[src/rtl/store_size_ctrl.sv]
// Store-size controller: sequences sw directly and sh/sb as read-modify-write,
// merging the B register into the old memory word before a single write strobe.
module store_size_ctrl #(
    parameter int MEM_LAT = 1
) (
    input  logic        clk,
    input  logic        reset,
    input  logic        start,
    input  logic [1:0]  size,
    input  logic [1:0]  addr_lo,
    input  logic [31:0] mdr_in,
    input  logic [31:0] b_in,
    output logic        mem_rd,
    output logic        mdr_load,
    output logic        rdc_ctrl,
    output logic        mem_wr,
    output logic [31:0] wr_data,
    output logic        busy,
    output logic        done,
    output logic        err
);

    typedef enum logic [2:0] {
        IDLE, READ, WAIT, LOAD, MERGE, WRITE, DONE, ERR
    } stateT;

    localparam logic [2:0] WAIT_INIT = 3'(MEM_LAT - 1);

    stateT       stateReg;
    stateT       stateNext;
    logic [2:0]  waitCnt;
    logic [1:0]  sizeReg;
    logic [1:0]  offReg;
    logic [31:0] mergedWord;
    logic        badReq;

    assign badReq = (size == 2'b11)
                 || (size == 2'b01 && addr_lo[0])
                 || (size == 2'b00 && addr_lo != 2'b00);

    always_comb begin
        stateNext = stateReg;
        case (stateReg)
            IDLE: begin
                if (start) begin
                    if (badReq)              stateNext = ERR;
                    else if (size == 2'b00)  stateNext = MERGE;
                    else                     stateNext = READ;
                end
            end
            READ:    stateNext = WAIT;
            WAIT:    if (waitCnt == 3'd0) stateNext = LOAD;
            LOAD:    stateNext = MERGE;
            MERGE:   stateNext = WRITE;
            WRITE:   stateNext = DONE;
            DONE:    stateNext = IDLE;
            ERR:     stateNext = IDLE;
            default: stateNext = IDLE;
        endcase
    end

    // Each byte lane independently picks the store byte or keeps the old memory byte.
    for (genvar gi = 0; gi < 4; gi++) begin : gLane
        logic       hit;
        logic [7:0] src;
        always_comb begin
            hit = 1'b0;
            src = b_in[7:0];
            case (sizeReg)
                2'b00: begin
                    hit = 1'b1;
                    src = b_in[8*gi +: 8];
                end
                2'b01: begin
                    hit = (offReg[1] == 1'(gi / 2));
                    src = b_in[8*(gi % 2) +: 8];
                end
                2'b10:   hit = (offReg == 2'(gi));
                default: hit = 1'b0;
            endcase
        end
        assign mergedWord[8*gi +: 8] = hit ? src : mdr_in[8*gi +: 8];
    end

    // Outputs are registered from the next state so they line up with the state they describe.
    always_ff @(posedge clk or posedge reset) begin
        if (reset) begin
            stateReg <= IDLE;
            waitCnt  <= 3'd0;
            sizeReg  <= 2'b00;
            offReg   <= 2'b00;
            wr_data  <= 32'd0;
            mem_rd   <= 1'b0;
            mdr_load <= 1'b0;
            rdc_ctrl <= 1'b0;
            mem_wr   <= 1'b0;
            busy     <= 1'b0;
            done     <= 1'b0;
            err      <= 1'b0;
        end else begin
            stateReg <= stateNext;
            if (stateReg == IDLE && start) begin
                sizeReg <= size;
                offReg  <= addr_lo;
            end
            if (stateReg == READ)
                waitCnt <= WAIT_INIT;
            else if (stateReg == WAIT && waitCnt != 3'd0)
                waitCnt <= waitCnt - 3'd1;
            if (stateReg == MERGE)
                wr_data <= mergedWord;
            mem_rd   <= (stateNext == READ);
            mdr_load <= (stateNext == LOAD);
            rdc_ctrl <= (stateNext == MERGE) || (stateNext == WRITE);
            mem_wr   <= (stateNext == WRITE);
            busy     <= (stateNext != IDLE);
            done     <= (stateNext == DONE);
            err      <= (stateNext == ERR);
        end
    end

endmodule

[config.mk]
export PLATFORM = asap7
export DESIGN_NAME = store_size_ctrl
export DESIGN_NICKNAME = d
export VERILOG_FILES = /design/src/rtl/store_size_ctrl.sv
export SDC_FILE = /design/constraint.sdc
export NUM_CORES = 1
export LEC_CHECK = 0
export BUFFER_PORTS_ARGS = -buffer_cell BUFx2_ASAP7_75t_R
export CAP_MARGIN = 20
export CORE_UTILIZATION = 40
export CORNER = WC
export CTS_CLUSTER_DIAMETER = 5
export DETAILED_ROUTE_END_ITERATION = 10
export GPL_TIMING_DRIVEN = 0
export PLACE_DENSITY = 0.65
export SLEW_MARGIN = 20
export SYNTH_ARGS = -nofsm -noshare
export SYNTH_HDL_FRONTEND = slang
export SYNTH_SLANG_ARGS = --single-unit
[constraint.sdc]
# times in ps, capacitances in fF
create_clock -name clk -period 510 [get_ports clk]
set_input_delay 51 -clock clk [delete_from_list [all_inputs] [get_ports clk]]
set_output_delay 51 -clock clk [all_outputs]
set_load 2 [all_outputs]
**Word-level counts from Yosys, hierarchy flattened**

Index checks and enable logic that the tools add are counted.
Widths: inputs -> output; s select.

- Register bits after elaboration: 49
- Word-level logic and storage cells: 70

- Add/subtract/negate cells: 1
- Eq/ne operators: 20
- Muxes and demuxes: 18
- Bitwise logic cells: 1
- Reduce and logical (&&, ||, !) cells: 18

Operator list:

| operator | count |
|---|---|
| $mux 8 | 6 |
| $eq 3x3->1 const B | 8 |
| $pmux 3 s7 | 1 |
| $mux 3 | 6 |
| $pmux 8 s2 | 1 |
| $pmux 1 s3 | 4 |
| $eq 3x2->1 const B | 3 |
| $eq 2x2->1 const B | 4 |
| $eq 2x1->1 const B | 3 |
| $eq 3x1->1 const B | 2 |
| $logic_not 2->1 | 3 |
| $logic_not 3->1 | 2 |
| $reduce_bool 3->1 | 2 |
| $logic_and 1x1->1 | 4 |
| $reduce_bool 2->1 | 2 |
| $reduce_or 2->1 | 2 |
| $logic_or 1x1->1 | 3 |
| $sub 3x1->3 const B | 1 |
| $not 1->1 | 1 |

**Depth between registers and ports, before layout**

Gate-level depths: netlist of run 1.

- Depth after elaboration: 9
- Mapped depth: 7
- Mapped depth without buffers: 4

**Least setup slack after synthesis of run 1**

Ideal clock, no wire load.

- Path kind: flip-flop to flip-flop
- From: register stateReg[0]
- To: register wr_data[0]
- Arrival time: 379.5 ps
- Required time: 477.0 ps
- Slack: 97.5 ps
- Stages on the path, launching flop included: 8
- Path through: DFFASRHQNx1 -> INVx3 -> OR3x1 -> BUFx6f -> INVx1 -> BUFx3 -> OA211x2 -> BUFx3

- Cells in the longest elaborated chain, start to end: 1

Ends and longest elaborated chain:

| element | RTL line | text |
|---|---|---|
| start: declaration | 29 | `stateT stateReg;` |
| start signal: assignment | 101 | `stateReg <= stateNext;` |
| $eq 3x3->1 | 110 | `if (stateReg == MERGE)` |
| end signal: assignment | 111 | `wr_data <= mergedWord;` |
| end: declaration | 17 | `output logic [31:0] wr_data,` |

Every way passes these cells.
A chain may end at the register's enable or synchronous reset.

**Worst setup path after layout of run 1**

- From: register stateReg[0]
- To: register wr_data[10]

Same word-level chain as after synthesis.

==> results of run 1 <==
-- cell type report --
type	count	area share
multi-input cells	223	0.3592
clock inverters	2	0.002808
inverters	62	0.04517
plain buffers	53	0.07465
well taps	80	0.03744
repair buffers	113	0.1388
clock buffers	6	0.009361
flip-flops and latches	49	0.2982
tie cells	49	0.03440
-- kinds of logic (layout without fill, tap and decap cells) --
family / count (synthesis) / after routing
other: 1 / 49
AND/OR/NAND/NOR: 134 / 134
AO/OA/AOI/OAI: 89 / 89
flip-flops: 49 / 49
buffers and inverters: 115 / 236
-- worst reg2reg max path, stage by stage (launching register included) --
cell and delay, ps:
DFFASRHQNx1 137, INVx3 37, OR3x1 53, BUFx6f 35, INVx1 47, BUFx3 57
OA211x2 46, BUFx3 24
-- metal layers --
layer | global-route usage | wire [µm] | vias up
M6 | 0 | 0 | 0
M5 | 0.03262 | 64 | 0
M3 | 0.1661 | 555 | 268
M1 | - | - | 1575
M7 | 0 | 0 | -
M4 | 0.02417 | 111 | 69
M2 | 0.1891 | 430 | 2187
-- worst max-delay path by stage --
stage	start	cells past startpoint	endpoint
2_1_floorplan	stateReg[0]	7	wr_data[0]
3_3_place_gp	stateReg[0]	7	wr_data[2]
3_5_place_dp	stateReg[0]	7	wr_data[14]
4_1_cts	stateReg[0]	7	wr_data[10]
5_1_grt	stateReg[0]	7	wr_data[10]
6_report	stateReg[0]	7	wr_data[10]
-- state kept, by name, indices dropped and copies added (netlist names), 2 cells and up --
register  flops
sizeReg       2
stateReg      3
offReg        2
wr_data      32
waitCnt       3
-- repair_timing --
item,4_1_cts,5_1_grt
setup endpoints to repair,0,0
hold buffers,2,0
hold endpoints to repair,6,0
setup buffers,0,0
-- Yosys cell counts --
master / instances / area [µm²]
OR3x1: 34 / 2.974
INVx2: 1 / 0.05832
BUFx2: 11 / 0.8019
INVx1: 59 / 2.581
TIEHIx1: 1 / 0.04374
INVx3: 2 / 0.1458
AO21x1: 21 / 1.837
OR2x2: 11 / 0.9623
AND2x2: 15 / 1.312
NOR2x1: 11 / 0.9623
AO22x1: 1 / 0.1312
OA21x2: 7 / 0.7144
OR4x1: 19 / 1.939
DFFASRHQNx1: 49 / 18.57
NAND2x1: 28 / 2.449
AOI211x1: 1 / 0.1750
OAI22x1: 8 / 1.166
OA31x2: 1 / 0.2187
OAI21x1: 3 / 0.3499
AND3x1: 12 / 1.050
BUFx3: 39 / 3.412
OA22x2: 1 / 0.1458
AND5x1: 1 / 0.1166
OA211x2: 40 / 4.666
AO221x1: 3 / 0.4374
AND4x1: 3 / 0.3062
AOI21x1: 2 / 0.2333
AO31x2: 1 / 0.2333
BUFx6f: 3 / 0.4374
-- per-stage QoR --
step	setup slack [ps]	total power (µW)	util
final	44.66	632.6	0.5262
after CTS	46.76	636.0	0.5262
after global placement	60.99	585.6	0.5137
after floorplan	97.50	509.5	-
after detailed placement	57.53	588.9	0.5186
after global routing	27.53	659.4	0.5262
-- power by group through the flow --
stage	Sequential (µW)	Clock (µW)	Combinational [µW]
after global placement	177	0	409
after CTS	174	48.0	414
after global routing	177	50.1	432
after detailed placement	177	0	412
after floorplan	174	0	336
final	174	46.6	412
==> results.py, run 1 <==
metrics = {
    "status": {
        "outcome": "complete, no violations",
    },
    "die": {
        "die_x_um": 13.00,
        "floorplan.die.height_um": 13.00,
        "top_level_ports": 110,
        "initial_core_util": 0.4091,
        "die_area_um2": 169.1,
        "placement_rows": 40,
        "placeableCoreArea_um2": 118.4,
    },
    "place": {
        "hpwl_um": 955.2,
        "post-place-cells": 627,
        "gpl.final_weighted_congestion": 0.5718,
        "portBuffers": 109,
        "place_area_um2": 61.40,
    },
    "power": {
        "combPwrFrac": 0.651,
        "p_int_uw": 387.3,
        "share_clk_of_total_power": 0.074,
        "power_density_nw_per_um2": 10150,
        "switching_power_uw": 244.7,
        "p_seq_frac": 0.275,
        "swShare": 0.3869,
        "static-leakage-power_uw": 0.6025,
        "worst_ir_drop_vdd_uv": 4620,
    },
    "routing": {
        "num_vias": 4099,
        "detail_route.drc_violations": 0,
        "drt_first_pass_iters": 2,
        "detailedRoute.firstIterationViolations": 69,
        "route.detailed.vias_per_inst": 6.435,
        "postRouteAntennaNets": 0,
        "drt-wirelength-per-cell_um": 1.824,
        "postRouteWirelength_um": 1162,
    },
    "worst_setup_path": {
        "worst_path_max_delay_cell": "DFFASRHQNx1",
        "critical_path.reg2reg.startpoint": "stateReg[0]",
        "max_stage_delay_ps": 137,
        "crit_path_frequent_cell": "BUFx3",
        "ff2ff_setup_slack_ps": 45,
        "crit_path_cell_trace": "INVx3 > OR3x1 > BUFx6f > INVx1 > BUFx3 > OA211x2 > BUFx3",
        "worst_setup_path_start_kind": "flop",
        "ff2ff_path_depth": 7,
        "worst-endpoint-required_ps": 568,
        "cpLargestDelayFamily": "buffers and inverters",
        "worstPathArrival_ps": 523,
        "criticalPathCategory": "flop to flop",
        "critPathMaxFanout": 10,
        "path_buf_inv": 5,
        "critPathCaptureType": "flop",
        "r2r_end": "wr_data[10]",
    },
    "cts": {
        "clock_buffer_count_from_cts": 5,
        "cts_buffer_depth": 2,
        "clk_pin_slew_ps": 44,
        "clkLatencyLatePin_ps": 86,
        "clock_tree.root_cell": "BUFx4",
        "cts.sinks": 49,
        "cts_tree": "built",
        "depth_of_the_cts_h_tree": 2,
        "cts-resized-gates": 0,
    },
    "timing": {
        "timing.final.max_slew_violations": 0,
        "hold_viol": 0,
        "fin_hold_ws_ps": 15.25,
        "finalWorstPathRequiredPeriod_ps": 465.3,
        "layout_worst_path_cycle_share": 0.9124,
        "unrepaired_setup_endpoints_after_global_routing": "no",
        "finClkSkew_ps": 7.335,
        "tns_ps": 0,
        "maxSlewHeadroom": 0.6479,
        "finalSetupViolations": 0,
        "tightest_slew_ps": 112.7,
        "achievable-frequency_mhz": 2149,
    },
    "logic_synthesis": {
        "synth-xor-area-share": 0,
        "synth-adder-area-share": 0,
        "synth_simple_gate_area_frac": 0.2492,
        "synth_sequential_area_ratio": 0.3835,
        "synth_cell_types": 29,
        "synth.cell_area_um2": 48.44,
        "ys.warnings.count": 1,
        "postSynthRegisterBits": 49,
        "synth_comb_area_leader": "simple AND/OR/NAND/NOR gates",
        "synthCells": 388,
        "syn_area_cell_um2": 0.1248,
        "synth-compound-area-share": 0.2128,
    },
    "final_layout": {
        "instances_no_fill": 637,
        "filler_cell_count": 677,
        "antenna-diode-count": 0,
        "design_area_um2": 62.30,
        "layout.cells.most_common": "BUFx2",
        "area_growth_pct": 28.63,
        "final_cell_mix": "BUFx2, INVx1, DFFASRHQNx1, TIEHIx1, OA211x2",
        "nNetsFinal": 627,
        "drive_above_1_share": 0.4560,
        "multi_input_area_um2": 22.38,
        "final-seq-area_um2": 18.57,
    },
    "global_routing": {
        "first_global_vias": 3773,
        "grt_pass1_wl_um": 1802,
        "grt_util_all_layers": 0.08389,
        "grt_remaining_overflow": 0,
        "maximum_number_of_pins_on_one_net_before_global_route_repair": 25,
    },
    "worst_hold_path": {
        "holdCritPathClass": "primary input to flop",
        "hold-path-cell-count": 4,
        "min_to": "mem_rd",
        "hold_path_startpoint": "addr_lo[0]",
    },
    "job": {
        "max_cap_viol_count": 0,
    },
}
(Power assumes the default switching activity.)
==> run 2, diff against run 1 <==
--- a/config.mk
+++ b/config.mk
@@ -7,6 +7,7 @@
 export LEC_CHECK = 0
 export BUFFER_PORTS_ARGS = -buffer_cell BUFx2_ASAP7_75t_R
 export CAP_MARGIN = 20
+export CORE_ASPECT_RATIO = 1.1
 export CORE_UTILIZATION = 40
 export CORNER = WC
 export CTS_CLUSTER_DIAMETER = 5
==> results.py, run 2 (synthesis gave the netlist of run 1 again) <==
metrics = {
    "final_layout": {
        "top_register": "wr_data",
        "antenna-diode-count": 0,
        "largest_register_ffs": 32,
        "drive_above_1_share": 0.4560,
        "nNetsFinal": 627,
        "final_cell_mix": "BUFx2, INVx1, DFFASRHQNx1, TIEHIx1, OA211x2",
        "area_growth_pct": 29.29,
        "biggestRegsByFlops": "wr_data: 32 flops, stateReg: 3 flops, waitCnt: 3 flops",
        "layout.cells.most_common": "BUFx2",
        "instances_no_fill": 641,
    },
    "routing": {
        "num_vias": 3966,
        "wl_m4_um": 111,
        "route.detailed.vias_per_inst": 6.187,
        "drt_first_pass_iters": 4,
        "drt-wirelength-per-cell_um": 1.788,
        "postRouteWirelength_um": 1146,
        "detailedRoute.firstIterationViolations": 63,
        "wl_m2_um": 400,
        "wl_m3_um": 549,
        "postRouteAntennaNets": 0,
        "detail_route.drc_violations": 0,
    },
    "worst_setup_path": {
        "criticalPathCategory": "flop to flop",
        "worstPathArrival_ps": 523,
        "critPathMaxFanout": 10,
        "critPathCaptureType": "flop",
        "worst-endpoint-required_ps": 568,
        "ff2ff_setup_slack_ps": 45,
        "critical_path.reg2reg.startpoint": "stateReg[0]",
        "worst_setup_path_start_kind": "flop",
        "worstSetupStartpoint": "stateReg[0]",
    },
    "die": {
        "floorplan.die.height_um": 13.54,
        "die_area_um2": 169.1,
        "placement_rows": 42,
        "top_level_ports": 110,
        "die_x_um": 12.49,
        "initial_core_util": 0.4098,
        "placeableCoreArea_um2": 118.2,
    },
    "cts": {
        "cts_tree": "built",
        "depth_of_the_cts_h_tree": 2,
        "post-cts-setup-buffers": 0,
        "clk_pin_slew_ps": 44,
        "clock_tree.root_cell": "BUFx4",
        "cts_buffer_depth": 2,
        "cts.sinks": 49,
        "clock_buffer_count_from_cts": 5,
        "clkLatencyLatePin_ps": 86,
    },
    "timing": {
        "unrepaired_setup_endpoints_after_global_routing": "no",
        "layout_worst_path_cycle_share": 0.9125,
        "hold_viol": 0,
        "tightest_slew_ps": 114.1,
        "finClkSkew_ps": 6.949,
        "fin_hold_ws_ps": 16.89,
        "tns_ps": 0,
        "finalWorstPathRequiredPeriod_ps": 465.4,
        "achievable-frequency_mhz": 2149,
        "timing.final.max_slew_violations": 0,
        "finalSetupViolations": 0,
        "maxSlewHeadroom": 0.6435,
    },
    "global_routing": {
        "use_m3": 0.1682,
        "m2_demand_to_capacity_share_in_global_routing": 0.1772,
        "grt_pass1_wl_um": 1804,
        "first_global_vias": 3828,
        "global_route.peak_usage_layer": "M2",
        "grt_util_all_layers": 0.08435,
        "maximum_number_of_pins_on_one_net_before_global_route_repair": 25,
        "globalRoutem4Util": 0.02685,
        "grt_remaining_overflow": 0,
    },
    "power": {
        "overall_power_uw": 640.7,
        "worst_ir_drop_vdd_uv": 3749,
        "static-leakage-power_uw": 0.6073,
        "power_density_nw_per_um2": 10230,
    },
    "status": {
        "outcome": "complete, no violations",
    },
    "place": {
        "gpl.final_weighted_congestion": 0.5985,
        "post-place-cells": 631,
        "portBuffers": 109,
        "hpwl_um": 940.2,
    },
    "job": {
        "max_cap_viol_count": 0,
    },
    "worst_hold_path": {
        "hold_path_startpoint": "addr_lo[0]",
        "holdCritPathClass": "primary input to flop",
    },
}
## run 2: layout make-up
cell class,instances,area [µm²]
fill,677,55.56
timing repair buffer,113,8.617
inverter,62,2.814
tap,84,2.449
clock buffer,7,0.8894
buffer,53,4.651
sequential,49,18.57
multi-input combinational,223,22.38
tie,49,2.143
clock inverter,1,0.1021
## run 2: metrics by stage
step           cell area [µm²]  setup slack [ps]    util
2_1_floorplan            50.53             97.50       -
3_3_place_gp             60.93             54.93  0.5155
3_5_place_dp             61.48             57.45  0.5202
4_1_cts                  62.62             41.44  0.5299
5_1_grt                  62.62             24.92  0.5299
6_report                 62.62             44.61  0.5299
## run 2: where the power goes
group | total, µW | leakage, µW | internal (µW) | switching (µW)
sequential | 174 | 0.123 | 148 | 25.7
combinational | 411 | 0.467 | 222 | 188
clock | 55.7 | 0.0176 | 26.5 | 29.1
## run 2: worst paths after layout
kind / end / cells past startpoint
min: mem_rd / 4
min in group asynchronous: busy / 4
max: wr_data[12] / 7
min reg2reg: waitCnt[2] / 1
max in group asynchronous: wr_data[28] / 5
max reg2reg: wr_data[12] / 7
## run 2: layer usage
layer | part of all wire | vias up
M1 | - | 1575
M2 | 0.35 | 2068
M3 | 0.48 | 243
M4 | 0.097 | 80
M5 | 0.073 | 0
M6 | 0 | 0
M7 | 0 | -
## run 2: worst max-delay path, stage by stage, from the launching register on
cell         delay, ps
DFFASRHQNx1        138
INVx3               39
OR3x1               53
BUFx6f              36
INVx1               45
BUFx3               56
OA211x2             44
BUFx3               25
## run 2: repair_timing
action | in CTS | in global routing
resized for setup | 0 | 0
hold buffers | 2 | 0
hold endpoints to repair | 9 | 0
==> run 3, diff against run 2 <==
--- a/config.mk
+++ b/config.mk
@@ -5,6 +5,7 @@
 export SDC_FILE = /design/constraint.sdc
 export NUM_CORES = 1
 export LEC_CHECK = 0
+export ABC_AREA = 1
 export BUFFER_PORTS_ARGS = -buffer_cell BUFx2_ASAP7_75t_R
 export CAP_MARGIN = 20
 export CORE_ASPECT_RATIO = 1.1
@@ -13,7 +14,8 @@
 export CTS_CLUSTER_DIAMETER = 5
 export DETAILED_ROUTE_END_ITERATION = 10
 export GPL_TIMING_DRIVEN = 0
-export PLACE_DENSITY = 0.65
+export PLACE_DENSITY = 0.76
+export REMOVE_ABC_BUFFERS = 1
 export SLEW_MARGIN = 20
 export SYNTH_ARGS = -nofsm -noshare
 export SYNTH_HDL_FRONTEND = slang
==> results.py, run 3 <==
metrics = {
    "worst_setup_path": {
        "max_stage_delay_ps": 163,
        "worst_path_max_delay_cell": "DFFASRHQNx1",
        "crit_path_cell_trace": "INVx1 > NOR2x2 > BUFx10 > INVx5 > OAI21x1 > NOR2x1 > NOR2x1",
        "worst_setup_path_start_kind": "flop",
        "critPathMaxFanout": 17,
        "worst-endpoint-required_ps": 596,
        "path_buf_inv": 3,
        "crit_path_frequent_cell": "NOR2x1",
        "criticalPathCategory": "flop to flop",
        "critPathCaptureType": "flop",
        "cpLargestDelayFamily": "flip-flops",
        "worstPathArrival_ps": 559,
    },
    "place": {
        "hpwl_um": 914.3,
        "place_area_um2": 60.94,
        "portBuffers": 109,
        "dp_worst_setup_slack_ps": -39.02,
        "post-place-cells": 611,
        "gpl.final_weighted_congestion": 0.5130,
    },
    "routing": {
        "num_vias": 3916,
        "route.detailed.vias_per_inst": 5.880,
        "detailedRoute.firstIterationViolations": 61,
        "detail_route.drc_violations": 0,
        "wl_m4_um": 101,
        "postRouteAntennaNets": 0,
        "wl_m3_um": 573,
        "wl_m2_um": 413,
        "drt-wirelength-per-cell_um": 1.733,
        "postRouteWirelength_um": 1154,
        "drt_first_pass_iters": 4,
    },
    "final_layout": {
        "layout.cells.most_common": "BUFx2",
        "largest_register_ffs": 32,
        "biggestRegsByFlops": "wr_data: 32 flops, stateReg: 3 flops, waitCnt: 3 flops",
        "filler_cell_count": 674,
        "instances_no_fill": 666,
        "nNetsFinal": 652,
        "drive_above_1_share": 0.3677,
        "top_register": "wr_data",
        "final_cell_mix": "BUFx2, INVx1, DFFASRHQNx1, TIEHIx1",
        "antenna-diode-count": 0,
        "design_area_um2": 65.57,
        "area_growth_pct": 33.44,
    },
    "timing": {
        "finalSetupViolations": 0,
        "finalWorstPathRequiredPeriod_ps": 473.6,
        "hold_viol": 0,
        "achievable-frequency_mhz": 2111,
        "tns_ps": 0,
        "tightest_slew_ps": 198.8,
        "unrepaired_setup_endpoints_after_global_routing": "no",
        "layout_worst_path_cycle_share": 0.9286,
        "maxSlewHeadroom": 0.3786,
        "finClkSkew_ps": 6.662,
        "timing.final.max_slew_violations": 0,
        "timing.final.ws_setup_ps": 36.40,
    },
    "logic_synthesis": {
        "synth_cell_types": 25,
        "synth_sequential_area_ratio": 0.3780,
        "postSynthRegisterBits": 49,
        "ys.warnings.count": 1,
        "post_synth_main_area_contributors": "DFFASRHQNx1, AOI21x1, OAI21x1",
        "synth.largest_area_cell": "DFFASRHQNx1",
        "synth_top_flop_cell": "DFFASRHQNx1",
        "asyncSetResetFlopFracSynth": 1.000,
        "synthCells": 379,
        "synth_common_cells": "INVx1, DFFASRHQNx1, AOI21x1, OAI21x1",
        "synth_top_area_frac": 0.3780,
        "syn_area_cell_um2": 0.1296,
        "synth_most_common_cell": "INVx1",
        "synth.cell_area_um2": 49.14,
    },
    "cts": {
        "clock_tree.root_cell": "BUFx4",
        "cts.sinks": 49,
        "clk_pin_slew_ps": 47,
        "clkLatencyLatePin_ps": 86,
        "depth_of_the_cts_h_tree": 2,
        "cts_tree": "built",
        "cts_buffer_depth": 2,
        "clock_buffer_count_from_cts": 5,
    },
    "power": {
        "static-leakage-power_uw": 0.6123,
        "power_density_nw_per_um2": 10110,
        "worst_ir_drop_vdd_uv": 4054,
        "overall_power_uw": 662.7,
    },
    "global_routing": {
        "grt_remaining_overflow": 0,
        "maximum_number_of_pins_on_one_net_before_global_route_repair": 25,
        "first_global_vias": 3956,
        "grt_pass1_wl_um": 1880,
        "grt_util_all_layers": 0.08482,
    },
    "die": {
        "floorplan.die.height_um": 13.62,
        "die_area_um2": 171.2,
        "die_x_um": 12.57,
        "initial_core_util": 0.4115,
        "placeableCoreArea_um2": 119.4,
        "placement_rows": 42,
        "top_level_ports": 110,
    },
    "status": {
        "outcome": "complete, no violations",
    },
    "job": {
        "max_cap_viol_count": 0,
    },
    "worst_hold_path": {
        "holdCritPathClass": "primary input to flop",
    },
}
==> run 3: changes by cell type in the layout (fill, tap and decap cells not counted), moves of 33 or more <==
cell and change:
BUFx3 -39, OA211x2 -40, OAI21x1 +44, OR3x1 -34, BUFx2 +33, AOI21x1 +45
==> run 3: layout make-up <==
cell class                      count  area (µm²)  area share
Tie cell                           49       2.143     0.03269
Timing Repair Buffer              164       12.93      0.1972
Clock inverter                      2      0.4082    0.006226
Multi-Input combinational cell    249       25.33      0.3863
Clock buffer                        6      0.6853     0.01045
Sequential cell                    49       18.57      0.2833
Inverter                           63       3.047     0.04648
Tap cell                           84       2.449     0.03736
==> run 3: worst register-to-register path, delay by kind of cell (launching register included) <==
| kind | cells | stage delay [ps] |
|---|---|---|
| AOI/OAI and AO/OA | 1 | 35 |
| buffers and inverters | 3 | 160 |
| and+or+nand+nor | 3 | 117 |
| DFF | 1 | 163 |
==> run 3: logic make-up (layout without fill, tap and decap cells) <==
logic type | Yosys count | count (layout) | synth area share
and+or+nand+nor | 122 | 122 | 0.2294
buffers and inverters | 80 | 235 | 0.1068
AOI/OAI and AO/OA | 127 | 127 | 0.2849
other | 1 | 49 | 0.0008902
DFF | 49 | 49 | 0.3780
==> run 3: what timing repair did <==
action                                  4_1_cts  5_1_grt
hold endpoints to repair                     48        2
pin swaps                                     0        1
hold buffers                                 42        2
gates resized for setup                       1        0
setup buffers                                 1        2
endpoints found under the setup margin       27        8
==> run 3: power by group <==
| group | internal [µW] | switching [µW] | total [µW] |
|---|---|---|---|
| clock network | 21.1 | 31.5 | 52.6 |
| logic | 169 | 258 | 428 |
| registers | 150 | 32.0 | 182 |
==> run 3: worst paths after layout <==
check	start	to	slack (ps)	depth (start not counted)
max	stateReg[0]	mem_rd	36	7
min	b_in[1]	wr_data[1]	5	3
max reg2reg	stateReg[0]	mem_rd	36	7
min reg2reg	waitCnt[2]	waitCnt[2]	87	1
max in group asynchronous	reset	wr_data[25]	421	5
min in group asynchronous	reset	wr_data[13]	16	4
==> run 3: metrics by stage <==
step / util / hold WS, ps
final: 0.5491 / 5.157
after global placement: 0.4974 / 86.51
after global routing: 0.5491 / 2.912
after CTS: 0.5466 / 0.02960
after detailed placement: 0.5104 / 63.14
after floorplan: - / 60.37
==> run 3: per-layer routing <==
metal | up-vias | global-route usage
M4 | 66 | 0.02554
M1 | 1548 | -
M7 | - | 0
M2 | 2080 | 0.1768
M6 | 0 | 0
M3 | 220 | 0.1801
M5 | 2 | 0.02971
